==> config.mk <==
export PLATFORM = asap7
export DESIGN_NAME = fir_ctrl_fsm
export DESIGN_NICKNAME = d
export VERILOG_FILES = /design/src/rtl/fir_ctrl_fsm.sv
export SDC_FILE = /design/constraint.sdc
export NUM_CORES = 1
export LEC_CHECK = 0
export ABC_AREA = 1
export BUFFER_PORTS_ARGS = -buffer_cell BUFx2_ASAP7_75t_R
export CORE_MARGIN = 1.2
export CORE_UTILIZATION = 56
export CORNER = BC
export DETAILED_ROUTE_END_ITERATION = 10
export PLACE_DENSITY_LB_ADDON = 0.15
export SLEW_MARGIN = 40
export SYNTH_ARGS = -nofsm -noshare
export SYNTH_HDL_FRONTEND = slang
export SYNTH_SLANG_ARGS = --single-unit
==> constraint.sdc <==
# times in ps, capacitances in fF
create_clock -name clk -period 270 [get_ports clk]
set_clock_uncertainty 15 [all_clocks]
set_input_delay 54 -clock clk [delete_from_list [all_inputs] [get_ports clk]]
set_output_delay 54 -clock clk [all_outputs]
set_load 10 [all_outputs]
==> src/rtl/fir_ctrl_fsm.sv <==
`default_nettype none
// ============================================================================
// Module      : fir_ctrl_fsm
// Description : Control path for a 3-tap transposed-form FIR datapath.
//               Takes samples from a source over valid/ready, sequences the
//               datapath load strobes (ld_x, then ld_delay1/ld_delay2/ld_y),
//               and presents the result over valid/ready with backpressure.
//               Tracks filter warm-up (primed) and counts accepted samples.
// Ports       :
//   clk        in   rising-edge clock
//   rst        in   asynchronous, active-high reset
//   flush      in   synchronous abort to IDLE, clears counters
//   in_valid   in   source offers a sample on datapath x
//   in_ready   out  controller accepts a sample this cycle (registered)
//   ld_x       out  datapath: load input register
//   ld_delay1  out  datapath: load delay1
//   ld_delay2  out  datapath: load delay2
//   ld_y       out  datapath: load output register
//   out_valid  out  datapath y holds a new result
//   out_ready  in   sink consumes y
//   primed     out  TAPS-1 or more samples loaded since reset/flush
//   sample_cnt out  samples accepted since reset/flush (wrapping)
//   busy       out  FSM not in IDLE
// Config      : FIR_CTRL_WARMUP_SUPPRESS_EN - when defined, unprimed
//               (warm-up) results are discarded: SHIFT returns to IDLE
//               without visiting OUT.
// Revision    : 1.0 - initial release
// ============================================================================
module fir_ctrl_fsm #(
    parameter int TAPS      = 3,
    parameter int CNT_WIDTH = 16
) (
    input  logic                 clk,
    input  logic                 rst,
    input  logic                 flush,
    input  logic                 in_valid,
    output logic                 in_ready,
    output logic                 ld_x,
    output logic                 ld_delay1,
    output logic                 ld_delay2,
    output logic                 ld_y,
    output logic                 out_valid,
    input  logic                 out_ready,
    output logic                 primed,
    output logic [CNT_WIDTH-1:0] sample_cnt,
    output logic                 busy
);

    localparam logic [1:0] ST_IDLE  = 2'd0;
    localparam logic [1:0] ST_SHIFT = 2'd1;
    localparam logic [1:0] ST_OUT   = 2'd2;

    // Count value at which the filter window is full.
    localparam logic [CNT_WIDTH-1:0] PRIME_CNT = CNT_WIDTH'(TAPS - 1);

    logic [1:0]           state;
    logic [1:0]           state_nxt;
    logic                 handshake;
    logic                 shift_fire;
    logic [CNT_WIDTH-1:0] cnt_inc;

    // A flush in the same cycle cancels the handshake and any shift strobes:
    // nothing is loaded and nothing is counted.
    assign handshake  = (state == ST_IDLE) && in_valid && in_ready && !flush;
    assign shift_fire = (state == ST_SHIFT) && !flush;
    assign cnt_inc    = sample_cnt + CNT_WIDTH'(1);

    always_comb begin
        state_nxt = state;
        if (flush) begin
            state_nxt = ST_IDLE;
        end else begin
            case (state)
                ST_IDLE: begin
                    if (handshake) begin
                        state_nxt = ST_SHIFT;
                    end
                end
                ST_SHIFT: begin
`ifdef FIR_CTRL_WARMUP_SUPPRESS_EN
                    // primed already reflects the sample loaded last cycle.
                    state_nxt = primed ? ST_OUT : ST_IDLE;
`else
                    state_nxt = ST_OUT;
`endif
                end
                ST_OUT: begin
                    if (out_ready) begin
                        state_nxt = ST_IDLE;
                    end
                end
                default: state_nxt = ST_IDLE;
            endcase
        end
    end

    always_ff @(posedge clk or posedge rst) begin
        if (rst) begin
            state      <= ST_IDLE;
            in_ready   <= 1'b0;
            sample_cnt <= '0;
            primed     <= 1'b0;
        end else begin
            state    <= state_nxt;
            // Registered ready: high exactly while the FSM sits in IDLE,
            // except for the first cycle after reset release.
            in_ready <= (state_nxt == ST_IDLE);
            if (flush) begin
                sample_cnt <= '0;
                primed     <= 1'b0;
            end else if (handshake) begin
                sample_cnt <= cnt_inc;
                // Sticky: a later counter wrap does not clear it.
                if (cnt_inc == PRIME_CNT) begin
                    primed <= 1'b1;
                end
            end
        end
    end

    assign ld_x      = handshake;
    assign ld_delay1 = shift_fire;
    assign ld_delay2 = shift_fire;
    assign ld_y      = shift_fire;
    assign out_valid = (state == ST_OUT);
    assign busy      = (state != ST_IDLE);

endmodule
`default_nettype wire

[Word-level counts from Yosys, hierarchy flattened]
Cells that the tools add are included.
Cells by class
  reductions and logical operators: 11
  multiplexer cells: 9
  add/subtract/negate cells: 1
  eq/ne operators: 3
Operators by type and width (count)
  16-bit two-way mux: 2
  16-bit by 1-bit adder with 16-bit output, second input constant: 1
  16-bit by 2-bit equality test with 1-bit output, second input constant: 1
  2-bit two-way mux: 3
  2-bit one-hot mux with 3 select lines: 1
  2-bit nonzero test: 3
  1-bit logical AND: 4
  2-bit logical NOT: 2
  1-bit two-way mux: 3
  2-bit by 1-bit equality test with 1-bit output, second input constant: 1
  2-bit equality test, second input constant: 1
  2-bit AND reduction: 1
  1-bit logical NOT: 1
Storage, ports and cells
  word-level logic and storage cells: 28
  bits in registers: 20
  input port bits: 5
  output and inout bits: 24

[Depth between registers and ports, before layout]
Gate-level depths: netlist (run 1).
  depth after elaboration: 8
  mapped depth: 10
  mapped depth without buffers: 10

[Worst setup path after synthesis (run 1)]
OpenSTA, ideal clock, no wires.
  path type: flip-flop to output port
  start point: register state[1]
  end point: output ld_x
  required time: 201.0 ps
  path slack: 37.9 ps
  stages on the path, launching flop included: 5
  path buffers: 0
  arrival time: 163.1 ps
  cells stage by stage: DFFASRHQNx1 -> NAND2x2 -> NOR2x2 -> NAND2x2 -> INVx1
On the way
  word-level cells in the longest chain between the ends: 4
RTL lines
  from (decl): RTL line 56  | logic [1:0] state;
  from (signal assigned): RTL line 104  | state <= state_nxt;
  2-bit logical NOT: RTL line 64  | assign handshake = (state == ST_IDLE) && in_valid && in_ready && !flush;
  1-bit logical AND (3 in a row): RTL line 64
  to (decl): RTL line 38  | output logic ld_x,
Every way passes these cells.

[Final worst setup path (run 1)]
Same ends and word-level chain as after synthesis.

==> reports/metrics.yaml, run 1 <==
outcome:
  status: "finished, final reports clean"
cells_and_area:
  nets: 208
  layout-drive-gt1-share: 0.322
  area_growth_pct: 21.5
  layout_common_cells: "BUFx2, NOR2x1, INVx1"
  layout_commonest_cell: "BUFx2"
  insertedDiodeCount: 0
  design_area_um2: 24.6
  fillers: 191
clock_network:
  postCtsSetupRepairBufs: 0
  htreeDepth: 1
  cts_buffer_depth: 2
  hold_buffers: 0
  numCtsBuffers: 3
  clkLatencyLatePin_ps: 35
  cts_tree: "done"
  post_cts_resized: 0
  clk_pin_slew_ps: 25
  cts_root_buffer: "BUFx2"
  cts.sinks: 20
power_and_ir_drop:
  p_per_area_mw_per_mm2: 7430
  vdd_ir_drop_max_uv: 2800
  power.leakage_nw: 12.3
routing:
  wl_m2_um: 137
  drt-pass1-iter-count: 1
  ant_nets: 0
  vias: 1529
  drt_iter0_drc: 0
  drc: 0
  vias_per_cell: 6.27
  routed_wl_um: 390
  wl_per_cell_um: 1.60
  wl_m3_um: 206
  routed-wl-m4_um: 31
floorplanning:
  fp-row-count: 21
  boundaryPins: 29
  core_um2: 33.7
  die_w_um: 8.41
  die_h_um: 8.41
  die_area_um2: 70.7
  initial_utilization: 0.601
yosys:
  synth_ff_type: "DFFASRHQNx1"
  synthCells: 153
  synthesis.area_um2: 20.2
  synth.distinct_cells: 23
  async_flop_share: 1.00
  ys_ff_latch: 20
  ys_seq_area_frac: 0.375
  ys_warn_count: 1
  syn_area_per_cell_um2: 0.132
sta:
  drv_slew: 0
  rsz0062_at_grt: "false"
  worst_slew_pin_slew_ps: 127
  slew_headroom: 0.602
  setup_violations: 0
  period_needed_ps: 255
  finalSetupTns_ps: 0
  min_period_over_period: 0.945
  fmax_ghz: 3.92
  hold_viol_final: 0
flow_run:
  cap_violations: 0
global_routing:
  grt_start_max_net_pins: 21
  grt_first_pass_wirelength_um: 654
  grt_pass1_vias: 1422
  grt_overflow_total: 0
  grt_use_total: 0.0736
placed_design:
  io_buffers: 28
  finalWeightedCongestion: 0.489
  placed_cell_area_um2: 24.2
  hpwlAfterDp_um: 324
worst_setup_path:
  crit_required_ps: 201
  crit_fanout: 8
  critPathKind: "reg -> out"
  startpoint_type: "register"
  cp.arrival_ps: 186
  cp-end-kind: "primary output"
min_path:
  hold_path.class: "in -> reg"
## area by class of cell
type	instances	area, um2	area share
repair buffers	29	2.13	0.0865
tie cells	20	0.875	0.0356
inverters	29	1.33	0.0539
well taps	42	1.22	0.0498
flip-flops and latches	20	7.58	0.308
clock buffers	4	0.394	0.0160
multi-input cells	100	11.1	0.450
## path summary, 6_finish.rpt
check | startpoint | to | slack [ps] | cells after the start
setup / recovery | state[1] | ld_x | 15 | 5
hold / removal | flush | primed | 14 | 2
setup reg to reg | sample_cnt[0] | primed | 46 | 9
hold reg to reg | primed | primed | 25 | 1
max in group asynchronous | rst | sample_cnt[6] | 187 | 2
min in group asynchronous | rst | sample_cnt[10] | 30 | 2
## registers in the layout, indices dropped and copies added (netlist names)
name	cells
primed	1
in_ready	1
sample_cnt	16
state	2
## cells by family after synthesis
group | share of synthesized area
simple gates | 0.351
buf+inv | 0.0764
flops | 0.375
compound gates | 0.156
xor+xnor | 0.0403
other cells | 0.00216
## synthesized netlist by cell type, types with 2 or more instances
master       instances  area share
INVx1               25       0.054
NOR2x1              28        0.12
NOR2x2               6       0.043
OAI21x1              3       0.017
OAI22x1              4       0.029
BUFx2                3       0.011
INVx2                4       0.012
AO21x1               2      0.0086
AOI21x1              5       0.029
DFFASRHQNx1         20        0.37
XOR2x2               4       0.032
OA21x2               4       0.020
NAND2x2              3       0.022
NAND3x1              4       0.032
AND2x2               9       0.039
AO32x1               9       0.052
AND3x1               4       0.017
NAND2x1             11       0.048
## metrics by stage
stage	worst slack, ps	cells	hold slack, ps	total power [mW]	utilization
4_1_cts	14.1	244	13.8	0.184	0.730
5_1_grt	5.31	244	12.6	0.189	0.730
2_1_floorplan	37.9	172	21.9	0.109	-
3_5_place_dp	36.4	240	24.2	0.119	0.719
6_report	14.9	244	14.3	0.183	0.730
3_3_place_gp	37.5	240	23.1	0.118	0.719
## critical path: stages, from the launching register on
cell	delay (ps)
DFFASRHQNx1	56
NAND2x2	16
NOR2x2	15
NAND2x2	22
INVx1	12
BUFx2	27
## where the power goes
group,internal [mW],leakage [nW],switching (mW)
sequential,0.0670,2.03,0.00358
clock,0.0318,0.283,0.0348
combinational,0.0112,9.94,0.0345
## routing by layer
layer,GRT usage,part of all wire,vias up
M1,-,-,559
M2,0.153,0.35,868
M3,0.159,0.53,81
M4,0.0215,0.079,21
M5,0.0243,0.038,0
M6,0,0,0
M7,0,0,-
(Power assumes the default switching activity.)
==> run 2, diff against run 1 <==
--- a/config.mk
+++ b/config.mk
@@ -5,10 +5,10 @@
 export SDC_FILE = /design/constraint.sdc
 export NUM_CORES = 1
 export LEC_CHECK = 0
-export ABC_AREA = 1
+export ABC_AREA = 0
 export BUFFER_PORTS_ARGS = -buffer_cell BUFx2_ASAP7_75t_R
 export CORE_MARGIN = 1.2
-export CORE_UTILIZATION = 56
+export CORE_UTILIZATION = 38
 export CORNER = BC
 export DETAILED_ROUTE_END_ITERATION = 10
 export PLACE_DENSITY_LB_ADDON = 0.15
==> constraint.sdc (replaced) <==
# times in ps, capacitances in fF
create_clock -name clk -period 220 [get_ports clk]
set_clock_uncertainty 15 [all_clocks]
set_input_delay 44 -clock clk [delete_from_list [all_inputs] [get_ports clk]]
set_output_delay 44 -clock clk [all_outputs]
set_load 10 [all_outputs]
==> run 2 against run 1 <==
The run now ends with negative setup slack unresolved. Global-route usage is 1.8 points lower. Hold slack got worse by 12 ps. Utilization decreased by 19 points. Wire length fell by 3.8%. Synthesized cell count is 14% lower. Register-to-register slack worse by 46 ps. Count of clock-buffer cells in the layout shrank 1. Highest routed layer unchanged. Critical endpoint is now sample_cnt[10]. Critical path depth is the same. Area after synthesis shrank 12%.
==> reports/metrics.yaml, run 2 <==
global_routing:
  grt_overflow_total: 0  # unchanged
  grt_start_max_net_pins: 21  # unchanged
  grt_use_total: 0.0559  # -0.0177
  grt_first_pass_wirelength_um: 612  # -6.4%
  grt_pass1_vias: 1343  # -5.6%
clock_network:
  clk_pin_slew_ps: 25  # about the same
  hold_buffers: 0  # unchanged
  cts_buffer_depth: 2  # unchanged
  numCtsBuffers: 3  # unchanged
  cts_tree: "done"
  cts.sinks: 20  # unchanged
  cts_root_buffer: "BUFx2"
  htreeDepth: 1  # unchanged
  clkLatencyLatePin_ps: 34  # about the same
power_and_ir_drop:
  p_per_area_mw_per_mm2: 10900  # +46%
  power_frac_comb: 0.395  # +0.145
  seqPwrFrac: 0.373  # -0.013
  vdd_ir_drop_max_uv: 2470  # -12%
  power.leakage_nw: 13.9  # +13%
  clkPwrFrac: 0.233  # -0.131
  p_sw_frac: 0.445  # +0.0463
  netSwitchingPower_mw: 0.114  # +56%
  intPower_mw: 0.142  # +29%
yosys:
  synth_top_area_frac: 0.427  # +0.0523
  synth.most_common_cell: "INVx1"
  synthTopCellsByCount: "INVx1, DFFASRHQNx1, NAND2x1"
  synth_top_cell_by_area: "DFFASRHQNx1"
  syn_area_per_cell_um2: 0.135  # +1.7%
  ys_seq_area_frac: 0.427  # +0.0523
  synthesis.area_um2: 17.8  # -12%
  synthTopCellsByArea: "DFFASRHQNx1, INVx1, OAI21x1"
  synth.distinct_cells: 29  # +26%
  ys_ff_latch: 20  # unchanged
  ys_warn_count: 1  # unchanged
  synthCells: 132  # -14%
  async_flop_share: 1.00  # unchanged
  synth_ff_type: "DFFASRHQNx1"
placed_design:
  hpwlAfterDp_um: 297  # -8.2%
  io_buffers: 28  # unchanged
  finalWeightedCongestion: 0.493  # +0.76%
  dp.cells: 233  # -2.9%
  placed_cell_area_um2: 22.6  # -6.6%
cells_and_area:
  largest_reg_flops: 16  # unchanged
  regMostFlops: "sample_cnt"
  design_area_um2: 23.5  # -4.4%
  nets: 201  # -3.4%
  reg_top3: "sample_cnt: 16 flops, state: 2 flops"
  layout_common_cells: "BUFx2, BUFx3, INVx1, DFFASRHQNx1, TIEHIx1"
  layout_commonest_cell: "BUFx2"
  area_growth_pct: 32.4
  insertedDiodeCount: 0  # unchanged
  instances_no_fill: 242  # -0.82%
  final_util: 0.538  # -0.193
  layout-drive-gt1-share: 0.423  # +0.101
min_path:
  min_from: "flush"
  min_to: "sample_cnt[11]"
  hold_path.class: "in -> reg"
  hold_path_depth: 2  # unchanged
routing:
  drc: 0  # unchanged
  vias: 1375  # -10%
  drt_iter0_drc: 21  # +21
  routed_wl_um: 375  # -3.8%
  drt-pass1-iter-count: 3  # +2
  wl_per_cell_um: 1.55  # -3.1%
  vias_per_cell: 5.68  # -9.3%
  ant_nets: 0  # unchanged
sta:
  setup_slack_ps: -0.253  # -15.2 ps
  fin_hold_ws_ps: 2.43  # -11.9 ps
  min_period_over_period: 1.00
  fmax_ghz: 4.54
  hold_viol_final: 0  # unchanged
  drv_slew: 0  # unchanged
  worst_slew_pin_slew_ps: 132  # +5.01 ps
  setup_violations: 1  # +1
  slew_headroom: 0.587  # -0.0157
  rsz0062_at_grt: "true"
  period_needed_ps: 220
outcome:
  violations: "negative setup slack"
  status: "finished, violations left"
worst_setup_path:
  r2r-end: "sample_cnt[10]"
  critPathKind: "reg -> reg"
  rrSetupSlack_ps: -0.3  # -46 ps
  cp.arrival_ps: 227  # +41 ps
  cp-end-kind: "register"
  worstReg2RegStart: "sample_cnt[2]"
  crit_fanout: 4  # -4
  startpoint_type: "register"
  crit_required_ps: 227  # +26 ps
  rr_worst_depth: 5  # -4
floorplanning:
  die_area_um2: 85.3  # +21%
  die_w_um: 9.24  # +9.8%
  core_um2: 43.7  # +30%
  fp-row-count: 24  # +14%
  initial_utilization: 0.406  # -0.195
  boundaryPins: 29  # unchanged
  die_h_um: 9.24  # +9.8%
flow_run:
  cap_violations: 0  # unchanged
run 2: cell types whose count changed in the layout (fill, tap and decap cells not counted), moves of 6 or more:
cell	change
OR3x1	+7
BUFx3	+21
NOR2x1	-26
AO32x1	-9
AO21x1	+6
run 2: routing by layer:
layer	GRT usage	part of all wire	wire [um]
M3	0.122	0.53	200
M4	0.0198	0.069	26
M6	0	0	0
M7	0	0	0
M2	0.107	0.35	132
M5	0.0196	0.040	15
run 2: cell type report:
type	instances	area, um2
Fill cell	263	20.2
Inverter	23	1.05
Clock buffer	3	0.219
Tap cell	48	1.40
Multi-Input combinational cell	78	8.35
Tie cell	20	0.875
Sequential cell	20	7.58
Timing Repair Buffer	50	4.04
run 2: how the worst max path moves through the flow:
stage	from	endpoint	slack [ps]	cells after the start
floorplan	sample_cnt[0]	sample_cnt[15]	-17	7
global placement	sample_cnt[0]	sample_cnt[15]	5	5
detailed placement	sample_cnt[4]	sample_cnt[11]	3	5
CTS	state[1]	ld_x	-0.9	4
global route	sample_cnt[3]	sample_cnt[15]	-6	5
finish	sample_cnt[2]	sample_cnt[10]	-0.3	5
run 2: logic make-up after synthesis:
family / share of synthesized area
DFF: 0.427
other: 0.00246
and+or+nand+nor: 0.262
buffers and inverters: 0.108
xor gates and xnor gates: 0.0558
AOI/OAI and AO/OA: 0.145
run 2: critical path, stage by stage (launching register included):
cell	delay [ps]
DFFASRHQNx1	47
OR5x1	43
OR5x1	45
OR3x1	24
XNOR2x2	21
AND2x2	14
run 2: power by group through the flow:
| stage | Sequential, mW | Clock (mW) | Combinational [mW] |
|---|---|---|---|
| after floorplan | 0.0981 | 0 | 0.0787 |
| after global placement | 0.0981 | 0 | 0.0975 |
| after detailed placement | 0.0981 | 0 | 0.0980 |
| after CTS | 0.0953 | 0.0604 | 0.100 |
| after global routing | 0.0958 | 0.0646 | 0.105 |
| final | 0.0953 | 0.0594 | 0.101 |
run 2: through the flow:
| step | setup slack (ps) | power [mW] | TNS, ps |
|---|---|---|---|
| 5_1_grt | -5.89 | 0.265 | -22.4 |
| 2_1_floorplan | -17.1 | 0.177 | -69.7 |
| 3_5_place_dp | 3.30 | 0.196 | 0 |
| 3_3_place_gp | 5.16 | 0.196 | 0 |
| 6_report | -0.253 | 0.256 | -0.253 |
| 4_1_cts | -0.856 | 0.256 | -1.83 |
run 2: timing repair:
| action | 4_1_cts | 5_1_grt |
|---|---|---|
| resized for setup | 4 | 2 |
| pin swaps | 5 | 6 |
| setup endpoints to repair | 6 | 11 |
| setup buffers | 2 | 4 |
| endpoints found under the hold margin | 0 | 0 |
==> run 3, diff against run 2 <==
--- a/config.mk
+++ b/config.mk
@@ -7,7 +7,6 @@
 export LEC_CHECK = 0
 export ABC_AREA = 0
 export BUFFER_PORTS_ARGS = -buffer_cell BUFx2_ASAP7_75t_R
-export CORE_MARGIN = 1.2
 export CORE_UTILIZATION = 38
 export CORNER = BC
 export DETAILED_ROUTE_END_ITERATION = 10
==> constraint.sdc (replaced) <==
# times in ps, capacitances in fF
create_clock -name clk -period 250 [get_ports clk]
set_clock_uncertainty 15 [all_clocks]
set_input_delay 50 -clock clk [delete_from_list [all_inputs] [get_ports clk]]
set_output_delay 50 -clock clk [all_outputs]
set_load 10 [all_outputs]
==> run 3 against run 2 <==
The run now ends clean. Sequential cell count stayed put. Die area down 8.5%. Cell area is 4.3% lower. Final cell count fell by 3.7%. Critical path depth is 1 lower. Global-route usage up 0.35 points. Clock power up 24%. First-iteration DRC count rose by 110%. Count of clock-buffer cells in the layout is 1 higher.
==> reports/metrics.yaml, run 3 (synthesis gave the netlist of run 2 again) <==
cells_and_area:
  layout_common_cells: "BUFx2, INVx1, DFFASRHQNx1, TIEHIx1, BUFx3"
  layout_commonest_cell: "BUFx2"
  nets: 189  # -6.0%
  reg_top3: "sample_cnt: 16 flops, state: 2 flops"
  layout-drive-gt1-share: 0.366  # -0.0566
  area_growth_pct: 26.7
  insertedDiodeCount: 0  # unchanged
  largest_reg_flops: 16  # unchanged
  design_area_um2: 22.5  # -4.3%
  regMostFlops: "sample_cnt"
worst_setup_path:
  crit_required_ps: 185  # -42 ps
  cp-end-kind: "primary output"
  cp_num_buf_inv: 2  # +2
  cp.arrival_ps: 172  # -55 ps
  crit_fanout: 5  # +1
  critPathKind: "reg -> out"
  crit_path_top_delay_cell: "DFFASRHQNx1"
  critPathTopFamily: "simple AND/OR/NAND/NOR gates"
  slowest_delay_ps: 48  # about the same
  crit_chain: "NAND2x1, OR4x1, INVx2, BUFx3"
  startpoint_type: "register"
sta:
  worst_slew_pin_slew_ps: 127  # -5.77 ps
  rsz0062_at_grt: "false"
  fmax_ghz: 4.22
  slew_headroom: 0.605  # +0.0180
  finalSetupTns_ps: 0  # +0.253 ps
  period_needed_ps: 237
  hold_viol_final: 0  # unchanged
  drv_slew: 0  # unchanged
  setup_violations: 0  # -1
  min_period_over_period: 0.948
power_and_ir_drop:
  vdd_ir_drop_max_uv: 2160  # -13%
  p_per_area_mw_per_mm2: 10700  # -1.2%
  total_power_mw: 0.242  # -5.5%
  power.leakage_nw: 12.1  # -13%
routing:
  vias_per_cell: 5.73  # +0.84%
  routed_wl_um: 350  # -6.7%
  wl_per_cell_um: 1.50  # -3.1%
  drt_iter0_drc: 44  # +110%
  drc: 0  # unchanged
  ant_nets: 0  # unchanged
  vias: 1335  # -2.9%
  drt-pass1-iter-count: 2  # -1
clock_network:
  cts_root_buffer: "BUFx2"
  cts_buffer_depth: 2  # unchanged
  numCtsBuffers: 3  # unchanged
  clkLatencyLatePin_ps: 35  # about the same
  htreeDepth: 1  # unchanged
  clk_pin_slew_ps: 26  # about the same
  cts.sinks: 20  # unchanged
  cts_tree: "done"
global_routing:
  grt_start_max_net_pins: 21  # unchanged
  grt_use_total: 0.0594  # +0.00354
  grt_first_pass_wirelength_um: 584  # -4.6%
  grt_overflow_total: 0  # unchanged
  grt_pass1_vias: 1323  # -1.5%
floorplanning:
  die_w_um: 8.84  # -4.3%
  die_area_um2: 78.1  # -8.5%
  core_um2: 45.9  # +5.0%
  fp-row-count: 25  # +4.2%
  initial_utilization: 0.387  # -0.0193
  die_h_um: 8.84  # -4.3%
  boundaryPins: 29  # unchanged
min_path:
  hold_path.class: "in -> reg"
placed_design:
  hpwlAfterDp_um: 276  # -7.3%
  placed_cell_area_um2: 22.0  # -2.8%
  finalWeightedCongestion: 0.505  # +2.5%
  io_buffers: 28  # unchanged
outcome:
  status: "finished, final reports clean"
flow_run:
  cap_violations: 0  # unchanged
run 3: path summary, 6_finish.rpt:
check,end,startpoint,slack [ps],cells past startpoint
max in group asynchronous,primed,rst,171,2
hold reg to reg,primed,primed,35,2
setup / recovery,ld_x,state[1],13,4
setup reg to reg,sample_cnt[10],sample_cnt[3],20,5
hold / removal,sample_cnt[11],flush,7,2
min in group asynchronous,state[1],rst,26,2
run 3: layout make-up:
class	count	area [um2]
timing repair buffer	38	2.93
clock buffer	4	0.394
fill	282	23.4
inverter	23	1.04
multi-input combinational	78	8.22
sequential	20	7.58
tie	20	0.875
tap	50	1.46
run 3: per-layer routing:
metal	vias up	routed length (um)	track usage	share of wire
M7	-	0	0	0
M6	0	0	0	0
M5	0	14	0.0218	0.040
M4	20	22	0.0165	0.063
M3	62	175	0.120	0.50
M2	737	137	0.130	0.39
M1	516	-	-	-
run 3: repair_timing:
| item | CTS | global route |
|---|---|---|
| setup buffers | 1 | 0 |
| hold buffers | 0 | 0 |
| setup endpoints to repair | 1 | 1 |
| gates resized for setup | 0 | 2 |
run 3: power breakdown:
group | leakage [nW] | internal (mW) | switching [mW]
Clock | 0.283 | 0.0343 | 0.0392
Combinational | 9.76 | 0.0264 | 0.0571
Sequential | 2.05 | 0.0790 | 0.00563
run 3: worst reg2reg max path: cells and delay by family, from the launching register on:
kind,cells,stage delay (ps)
xor gates and xnor gates,1,21
DFF,1,53
and+or+nand+nor,4,131
run 3: through the flow:
stage           util  std cells  setup WS [ps]  hold slack [ps]
2_1_floorplan      -        151           9.66             29.0
3_3_place_gp   0.479        228           23.9             33.9
3_5_place_dp   0.479        228           23.4             33.4
4_1_cts        0.489        233          0.488             6.69
5_1_grt        0.490        233           6.97             5.72
6_report       0.490        233           13.0             7.14
